**src/rtl/ex_hazard_ctrl.sv**
```systemverilog
// Execute-stage hazard controller: operand forwarding, load-use stall, branch flush,
// multi-cycle MUL/DIV sequencing with watchdog, and a saturating stall-cycle counter.
module ex_hazard_ctrl #(
    parameter int REG_ADDR_WIDTH  = 5,
    parameter int STALL_CNT_WIDTH = 32,
    parameter int MDU_MAX_CYCLES  = 64
) (
    input  logic                       clk,
    input  logic                       rst,
    input  logic [REG_ADDR_WIDTH-1:0]  rs1_addr_d_i,
    input  logic [REG_ADDR_WIDTH-1:0]  rs2_addr_d_i,
    input  logic [REG_ADDR_WIDTH-1:0]  rs1_addr_e_i,
    input  logic [REG_ADDR_WIDTH-1:0]  rs2_addr_e_i,
    input  logic [REG_ADDR_WIDTH-1:0]  rd_addr_e_i,
    input  logic                       result_src_e0_i,
    input  logic [REG_ADDR_WIDTH-1:0]  rd_addr_m_i,
    input  logic                       reg_write_m_i,
    input  logic [REG_ADDR_WIDTH-1:0]  rd_addr_w_i,
    input  logic                       reg_write_w_i,
    input  logic                       pc_src_e_i,
    input  logic                       mdu_op_e_i,
    input  logic                       mdu_done_i,
    output logic [1:0]                 forward_a_e_o,
    output logic [1:0]                 forward_b_e_o,
    output logic                       stall_f_o,
    output logic                       stall_d_o,
    output logic                       stall_e_o,
    output logic                       flush_d_o,
    output logic                       flush_e_o,
    output logic                       flush_m_o,
    output logic                       mdu_start_o,
    output logic                       mdu_timeout_o,
    output logic [STALL_CNT_WIDTH-1:0] stall_cnt_o
);

    localparam int WD_W = (MDU_MAX_CYCLES > 2) ? $clog2(MDU_MAX_CYCLES) : 1;
    localparam logic [WD_W-1:0] WD_LAST = WD_W'(MDU_MAX_CYCLES - 1);

    typedef enum logic {IDLE, MDU_BUSY} state_e;

    state_e                     state_q, state_d;
    logic [WD_W-1:0]            wd_q, wd_d;
    logic                       timeout_q, timeout_d;
    logic [STALL_CNT_WIDTH-1:0] cnt_q, cnt_d;
    logic                       start_c;
    logic                       lwstall;

    // MEM result is younger than WB, so it wins when both match.
    function automatic logic [1:0] fwd_sel(input logic [REG_ADDR_WIDTH-1:0] rs);
        if (reg_write_m_i && rd_addr_m_i != '0 && rd_addr_m_i == rs)      return 2'b10;
        else if (reg_write_w_i && rd_addr_w_i != '0 && rd_addr_w_i == rs) return 2'b01;
        else                                                              return 2'b00;
    endfunction

    assign forward_a_e_o = fwd_sel(rs1_addr_e_i);
    assign forward_b_e_o = fwd_sel(rs2_addr_e_i);

    assign lwstall = result_src_e0_i && rd_addr_e_i != '0 &&
                     (rd_addr_e_i == rs1_addr_d_i || rd_addr_e_i == rs2_addr_d_i);

    always_comb begin
        state_d   = state_q;
        wd_d      = wd_q;
        timeout_d = timeout_q;
        start_c   = 1'b0;
        stall_f_o = 1'b0;
        stall_d_o = 1'b0;
        stall_e_o = 1'b0;
        flush_d_o = 1'b0;
        flush_e_o = 1'b0;
        flush_m_o = 1'b0;
        unique case (state_q)
            IDLE: begin
                if (mdu_op_e_i && !pc_src_e_i) begin
                    start_c   = 1'b1;
                    stall_f_o = 1'b1;
                    stall_d_o = 1'b1;
                    stall_e_o = 1'b1;
                    flush_m_o = 1'b1;
                    state_d   = MDU_BUSY;
                end else begin
                    // A taken branch flushes the wrong-path ID instruction instead of stalling it.
                    stall_f_o = lwstall && !pc_src_e_i;
                    stall_d_o = lwstall && !pc_src_e_i;
                    flush_e_o = lwstall || pc_src_e_i;
                    flush_d_o = pc_src_e_i;
                end
            end
            MDU_BUSY: begin
                if (mdu_done_i) begin
                    state_d = IDLE;
                    wd_d    = '0;
                end else begin
                    stall_f_o = 1'b1;
                    stall_d_o = 1'b1;
                    stall_e_o = 1'b1;
                    flush_m_o = 1'b1;
                    wd_d      = wd_q + 1'b1;
                    if (wd_q == WD_LAST) begin
                        timeout_d = 1'b1;
                        flush_e_o = 1'b1;
                        state_d   = IDLE;
                        wd_d      = '0;
                    end
                end
            end
            default: state_d = IDLE;
        endcase
        cnt_d = (stall_f_o && cnt_q != '1) ? cnt_q + 1'b1 : cnt_q;
    end

    always_ff @(posedge clk or posedge rst) begin
        if (rst) begin
            state_q   <= IDLE;
            wd_q      <= '0;
            timeout_q <= 1'b0;
            cnt_q     <= '0;
        end else begin
            state_q   <= state_d;
            wd_q      <= wd_d;
            timeout_q <= timeout_d;
            cnt_q     <= cnt_d;
        end
    end

    assign mdu_start_o   = start_c && !rst;
    assign mdu_timeout_o = timeout_q;
    assign stall_cnt_o   = cnt_q;

endmodule

```
**config.mk**
```make
export PLATFORM = asap7
export DESIGN_NAME = ex_hazard_ctrl
export DESIGN_NICKNAME = d
export VERILOG_FILES = /design/src/rtl/ex_hazard_ctrl.sv
export SDC_FILE = /design/constraint.sdc
export NUM_CORES = 1
export LEC_CHECK = 0
export ABC_AREA = 0
export BUFFER_PORTS_ARGS = -buffer_cell BUFx2_ASAP7_75t_R
export CORE_AREA = 1 1 10.8 11
export CORNER = BC
export DETAILED_ROUTE_END_ITERATION = 6
export DIE_AREA = 0 0 11.8 12
export GPL_TIMING_DRIVEN = 0
export HOLD_SLACK_MARGIN = 3.0
export PLACE_DENSITY = 0.66
export REMOVE_ABC_BUFFERS = 1
export SLEW_MARGIN = 5
export SYNTH_ARGS = -nofsm -noshare
export SYNTH_HDL_FRONTEND = slang
export SYNTH_SLANG_ARGS = --single-unit
```
**constraint.sdc**
```tcl
# times in ps, capacitances in fF
create_clock -name clk -period 330 [get_ports clk]
set_input_delay 16.5 -clock clk [delete_from_list [all_inputs] [get_ports clk]]
set_output_delay 16.5 -clock clk [all_outputs]
set_load 0.5 [all_outputs]
```
==> Word-level counts from Yosys, hierarchy flattened <==
Index checks and enable logic that the tools add are counted.
{ "classes": {"addsub": 2, "eq_ne": 8, "muxes": 21, "bitwise_logic": 2, "reduce_logical": 20} }
{ "op_table": {"columns": ["op", "n"], "rows": [
  ["adder 32 x 1 -> 32 bit, second input constant", 1],
  ["!= test 32 bit, second input constant", 1],
  ["equality test 5 bit", 6],
  ["nonzero test 5 bit", 3],
  ["2-to-1 mux 1 bit", 13],
  ["logical AND 1 bit", 12],
  ["2-to-1 mux 6 bit", 2],
  ["one-hot mux 1 bit (2 select lines)", 4],
  ["adder 6 x 1 -> 6 bit, second input constant", 1],
  ["equality test 6 bit, second input constant", 1],
  ["2-to-1 mux 2 bit", 2],
  ["AND reduction 3 bit", 1],
  ["zero test 1 bit", 2],
  ["logical OR 1 bit", 2],
  ["NOT 1 bit", 2]
]} }
{ "word_totals": {"register_bits": 40, "out_inout_bits": 44, "word_cells": 57} }

==> Longest topological paths before layout <==
Gate-level depths: netlist (run 1).
{ "logic_depth": {"word_depth": 7, "depth_mapped": 7, "ltp_nobuf": 6} }

==> Least setup slack after synthesis (run 1) <==
OpenSTA, ideal clock, no wires.
{ "synth_path": {"kind": "reg-to-reg", "start": "register cnt_q[1], in the netlist stall_cnt_o[1]", "end": "register cnt_q[11], in the netlist stall_cnt_o[11]", "arrival_time_ps": 231.0, "setup_slack_ps": 83.7, "path_stages_with_launch": 8, "n_path_buf": 2, "synth_period_minus_slack_ps": 246.3, "cell_sequence": "DFFASRHQNx1 -> OR5x1 -> BUFx6f -> OR4x2 -> OR4x1 -> BUFx6f -> OA211x2 -> XNOR2x1"} }
{ "synth_via": {"elab_chain_len": 2, "elab_cells_between_ends": 3} }
{ "synth_rtl": {"columns": ["item", "line_no", "source"], "rows": [
  ["start: declaration", "44", "logic [STALL_CNT_WIDTH-1:0] cnt_q, cnt_d;"],
  ["start signal: assignment", "122", "cnt_q <= cnt_d;"],
  ["branches (longest 2 deep; another with adder 32 x 1 -> 32 bit)", null, null]
]} }
Several ways; the timed one is not identified.
A chain may end at the register's enable or synchronous reset.

==> Worst setup path in the final report (run 1) <==
{ "layout_path": {"start": "register cnt_q[1], in the netlist stall_cnt_o[1]", "end": "register cnt_q[15], in the netlist stall_cnt_o[15]"} }
The elaborated chain is that of the path after synthesis.

==> qor.yml, run 1 <==
status: "finished clean"
vias: 3146
async_reset_ff_share_pct: 100
setup_tns_ps: 0
cpMaxStageDelayCell: "OR4x2"
clk_pin_slew_ps: 29
io-pin-count: 87
hold_viol_final: 0
powerDensity_nw_per_um2: 9520
synth_compound_area_share_pct: 18.5
vias_per_cell: 6.34
yosysUniqueCellTypes: 29
min_path_type: "input port to register"
rows: 36
rsz0062_at_grt: "no"
place_hpwl_microns: 652
skew_ps: 4.34
cts_tree: "done"
finalCritPeriodShare_pct: 92.0
core_sq_um: 95.0
syn_area_sq_um: 42.3
rr_endpoint: "stall_cnt_o[15]"
required_ps: 356
grt_pass1_vias: 3114
final_core_util_pct: 54.9
crit_chain: "OR5x1 > OR4x2 > OR4x2 > OA211x2 > XNOR2x2"
clkLatencyLatePin_ps: 40
worst_pin_slew_ps: 262
dieHeight_microns: 12
crit_fanout: 24
path_class: "register to register"
rrSetupSlack_ps: 26
max-cap-violations: 0
synth_xor_area_share_pct: 19.8
drc_errors: 0
layout-drive-gt1-share_pct: 43.9
synthAdderAreaFrac_pct: 0
synth_comb_area_leader: "XOR/XNOR gates"
timing.final.max_slew_violations: 0
grt.overflow.total: 0
grt_max_degree: 42
start_kind: "register"
arrival_ps: 330
slew_headroom_pct: 18.1
area_growth_pct: 23.3
worstHoldPathCells: 5
track_usage_pct: 7.20
end_kind: "register"
crit_top_cell: "OR4x2"
final_nets: 466
antenna_cells: 0
die_w_microns: 11.8
routed_wl_microns: 842
yosys.area_share.simple_pct: 17.9
mostFrequentLayoutCell: "BUFx2"
num-fill-cells: 547
yosysSeqAreaShare_pct: 35.8
min_period_ps: 304
cts_made_buffers: 5
htreeDepth: 2
crit_start: "stall_cnt_o[1]"
p_leak_nw: 32.0
most-common-layout-cells: "BUFx2 (96), INVx1 (48), DFFASRHQNx1 (40), TIEHIx1 (40), XNOR2x2 (37)"
cts_root_buf: "BUFx2"
grt_pass1_wl_mm: 1.38
hold_path.startpoint: "mdu_done_i"
setup_viol: 0
gp_congestion: 0.536
clkSinkCount: 40
drtIter0Drc: 82
post_drt_wl_per_cell_microns: 1.70
fmax_ghz: 3.29
initial_core_util_pct: 44.6
synth-seq-cells: 40
cts_max_path_buffers: 2
die-area_sq_um: 142
reg2regPathDepth: 5
ant_nets: 0
yosys_warnings: 1
syn_avg_cell_area_sq_um: 0.140
port_buffers: 86
ir_drop_uv: 2510
first_pass_iters: 3
critPathMaxStageDelay_ps: 60
min_to: "wd_q[2]"
postCtsSetupRepairBufs: 0
worstReg2RegStart: "stall_cnt_o[1]"
ys.flop_type: "DFFASRHQNx1"
postSynthCellCount: 302
## per-stage QoR
stage                     instances  worst slack, ps  power [W]  cell area [sq um]  hold WS (ps)
final                           496             26.3   0.000497               52.2          13.6
after global routing            496             19.2   0.000514               52.2          12.8
after CTS                       496             26.1   0.000500               52.2          13.5
after detailed placement        484             4.28   0.000393               51.1          37.0
after global placement          484             4.43   0.000390               51.1          37.2
after floorplan                 326             33.1   0.000342               42.8          20.8
## area by class of cell
class | instances | area, sq um | share of cell area (%)
Clock buffer | 7 | 0.671 | 1.28
Clock inverter | 1 | 0.0729 | 0.140
Inverter | 48 | 2.10 | 4.02
Multi-Input combinational cell | 198 | 23.8 | 45.6
Sequential cell | 40 | 15.2 | 29.1
Tap cell | 72 | 2.10 | 4.02
Tie cell | 40 | 1.75 | 3.35
Timing Repair Buffer | 90 | 6.56 | 12.6
## worst max path at each step
stage,end,slack [ps]
after floorplan,stall_cnt_o[8],33
after global placement,stall_cnt_o[8],4
after detailed placement,stall_cnt_o[8],4
after CTS,stall_cnt_o[15],26
after global routing,stall_cnt_o[15],19
final,stall_cnt_o[15],26
## synthesized netlist by cell type (11+ instances only)
cell	count	area share [%]
XNOR2x2	37	14
BUFx2	12	2.1
OAI21x1	13	3.6
AO21x1	12	2.5
OR4x1	11	2.7
NOR2x1	11	2.3
OR3x1	15	3.1
DFFASRHQNx1	40	36
OA211x2	27	7.4
XNOR2x1	14	5.8
INVx1	48	5.0
## what timing repair did
action,4_1_cts,5_1_grt
endpoints found under the setup margin,1,0
resized for setup,1,0
hold buffers,4,0
endpoints found under the hold margin,2,0
## cells by family after synthesis
logic type,after synthesis
compound gates,69
simple gates,78
xor+xnor,51
other cells,1
flops,40
buf+inv,63
## flip-flops by register name (all words and copies together) (netlist names)
signal and flops:
mdu_timeout_o 1, stall_cnt_o 32, state_q 1, wd_q 6
## critical path, delay by kind of cell (launching register included)
family	cells	cell delay (ps)
xor+xnor	1	21
flops	1	57
simple gates	3	162
compound gates	1	45
## metal layers
metal	track usage, %	vias to the layer above	wire, microns
M1	-	1218	-
M5	3.54	2	62
M2	15.2	1702	301
M6	0	2	0
M3	13.7	164	393
M7	0	-	0
M4	3.15	58	84
## power by group
part           switching, W  internal (W)
logic             0.0000712      0.000101
clock network     0.0000617     0.0000465
registers         0.0000349      0.000182
No activity file was read; power rests on OpenSTA's default activity.
==> run 2, diff against run 1 <==
--- a/config.mk
+++ b/config.mk
@@ -7,15 +7,16 @@
 export LEC_CHECK = 0
 export ABC_AREA = 0
 export BUFFER_PORTS_ARGS = -buffer_cell BUFx2_ASAP7_75t_R
-export CORE_AREA = 1 1 10.8 11
+export CORE_AREA = 1 1 13.7 8.9
 export CORNER = BC
 export DETAILED_ROUTE_END_ITERATION = 6
-export DIE_AREA = 0 0 11.8 12
+export DIE_AREA = 0 0 14.7 9.9
 export GPL_TIMING_DRIVEN = 0
 export HOLD_SLACK_MARGIN = 3.0
-export PLACE_DENSITY = 0.66
+export PLACE_DENSITY = 0.65
+export RECOVER_POWER = 100
 export REMOVE_ABC_BUFFERS = 1
-export SLEW_MARGIN = 5
+export SLEW_MARGIN = 20
 export SYNTH_ARGS = -nofsm -noshare
 export SYNTH_HDL_FRONTEND = slang
 export SYNTH_SLANG_ARGS = --single-unit
==> qor.yml, run 2 (synthesis gave the netlist of run 1 again) <==
hold_viol_final: 0
timing.final.max_slew_violations: 0
crit_chain: "AND4x1 > OA21x2 > NOR2x1 > INVx1 > BUFx2"
cts_made_buffers: 5
htreeDepth: 2
gp_congestion: 0.526
antenna_cells: 0
path_class: "register to primary output"
grt_pass1_wl_mm: 1.44
mostFrequentLayoutCell: "BUFx2"
cpMaxStageDelayCell: "DFFASRHQNx1"
most-common-layout-cells: "BUFx2 (94), INVx1 (48), DFFASRHQNx1 (40), TIEHIx1 (40), XNOR2x2 (37)"
dp_cells: 470
critPathMaxStageDelay_ps: 78
clkLatencyLatePin_ps: 43
cts_root_buf: "BUFx4"
min_path_type: "input port to asynchronous set/reset pin"
cp.depth: 5
num-fill-cells: 533
whs_ps: 11.8
ant_nets: 0
crit_buf_inv: 2
register_area_sq_um: 15.2
dieHeight_microns: 9.90
routed_wl_microns: 900
multi_input_area_sq_um: 23.8
pre_cts_ws_ps: 4.69
grt_max_degree: 34
post_drt_wl_per_cell_microns: 1.86
drtIter0Drc: 70
die-area_sq_um: 146
rsz0062_at_grt: "no"
min_period_ps: 310
arrival_ps: 293
grt.overflow.total: 0
initial_core_util_pct: 44.3
start_kind: "register"
rows: 28
grt_pass1_vias: 3044
place_hpwl_microns: 695
p_leak_nw: 32.3
reg2regPathDepth: 5
crit_fanout: 31
die_w_microns: 14.7
powerDensity_nw_per_um2: 9800
ir_drop_uv: 2310
required_ps: 314
port_buffers: 86
final_nets: 470
drc_errors: 0
largest_register_ffs: 32
vias: 3301
end_kind: "primary output"
track_usage_pct: 7.66
cpLargestDelayFamily: "flip-flops"
cts_tree: "done"
clk_pin_slew_ps: 20
max-cap-violations: 0
slew_headroom_pct: 69.4
setup_viol: 0
cts_max_path_buffers: 2
first_pass_iters: 3
stdcell_count: 484
finalWorstSetupSlack_ps: 20.0
fmax_ghz: 3.23
setup_tns_ps: 0
area_growth_pct: 23.1
vias_per_cell: 6.82
finalCritPeriodShare_pct: 93.9
core_sq_um: 95.5
skew_ps: 3.04
layout-drive-gt1-share_pct: 44.2
io-pin-count: 87
worst_pin_slew_ps: 98.0
status: "finished clean"
clkSinkCount: 40
-- run 2: changes by cell type in the layout (fill, tap and decap cells not counted) --
cell | previous run | this run
BUFx4 | 0 | 5
BUFx2 | 96 | 94
BUFx12 | 1 | 0
BUFx8 | 0 | 1
INVx5 | 0 | 1
OR4x1 | 10 | 11
OR4x2 | 2 | 1
-- run 2: power by group --
| group | internal [W] | switching [W] | total, W |
|---|---|---|---|
| clock | 0.0000541 | 0.0000669 | 0.000121 |
| combinational | 0.000102 | 0.0000716 | 0.000173 |
| sequential | 0.000181 | 0.0000352 | 0.000217 |
-- run 2: worst reg2reg max path, delay by kind of cell (launching register included) --
| family | cells | stage delay (ps) |
|---|---|---|
| AOI/OAI and AO/OA | 1 | 50 |
| and+or+nand+nor | 3 | 168 |
| xor gates and xnor gates | 1 | 22 |
| DFF | 1 | 54 |
-- run 2: what timing repair did --
action                                  CTS  global route
hold endpoints to repair                 13             0
resized for setup                         0             1
hold buffers                              6             0
setup buffers                             0             0
endpoints found under the setup margin    0             6
-- run 2: area by class of cell --
cell class / instances / share of cell area (%)
Clock inverter: 2 / 0.336
Clock buffer: 6 / 1.31
Tap cell: 56 / 3.13
Inverter: 48 / 4.03
Sequential cell: 40 / 29.1
Timing Repair Buffer: 94 / 13.1
Tie cell: 40 / 3.36
Multi-Input combinational cell: 198 / 45.6
-- run 2: per-stage QoR --
step	power, W	utilization, %	cell area, sq um
after floorplan	0.000342	-	42.8
after global placement	0.000391	53.1	50.7
after detailed placement	0.000395	53.5	51.1
after CTS	0.000515	54.8	52.4
after global routing	0.000528	54.6	52.1
final	0.000511	54.6	52.1
-- run 2: final timing paths --
check / start / end / slack, ps
min in group clk: mdu_done_i / wd_q[2] / 13
worst min-delay path: rst / mdu_timeout_o / 12
worst max-delay path: state_q / stall_d_o / 20
worst max register to register: stall_cnt_o[1] / stall_cnt_o[8] / 24
worst min register to register: mdu_timeout_o / mdu_timeout_o / 38
max in group asynchronous: rst / stall_cnt_o[30] / 215
-- run 2: routing by layer --
metal / vias to the layer above / track usage [%] / routed length, microns / part of all wire (%)
M1: 1227 / - / - / -
M5: 0 / 4.38 / 82 / 9.1
M6: 0 / 0 / 0 / 0
M4: 75 / 2.78 / 83 / 9.2
M7: - / 0 / 0 / 0
M3: 189 / 12.2 / 369 / 41
M2: 1810 / 18.9 / 364 / 40
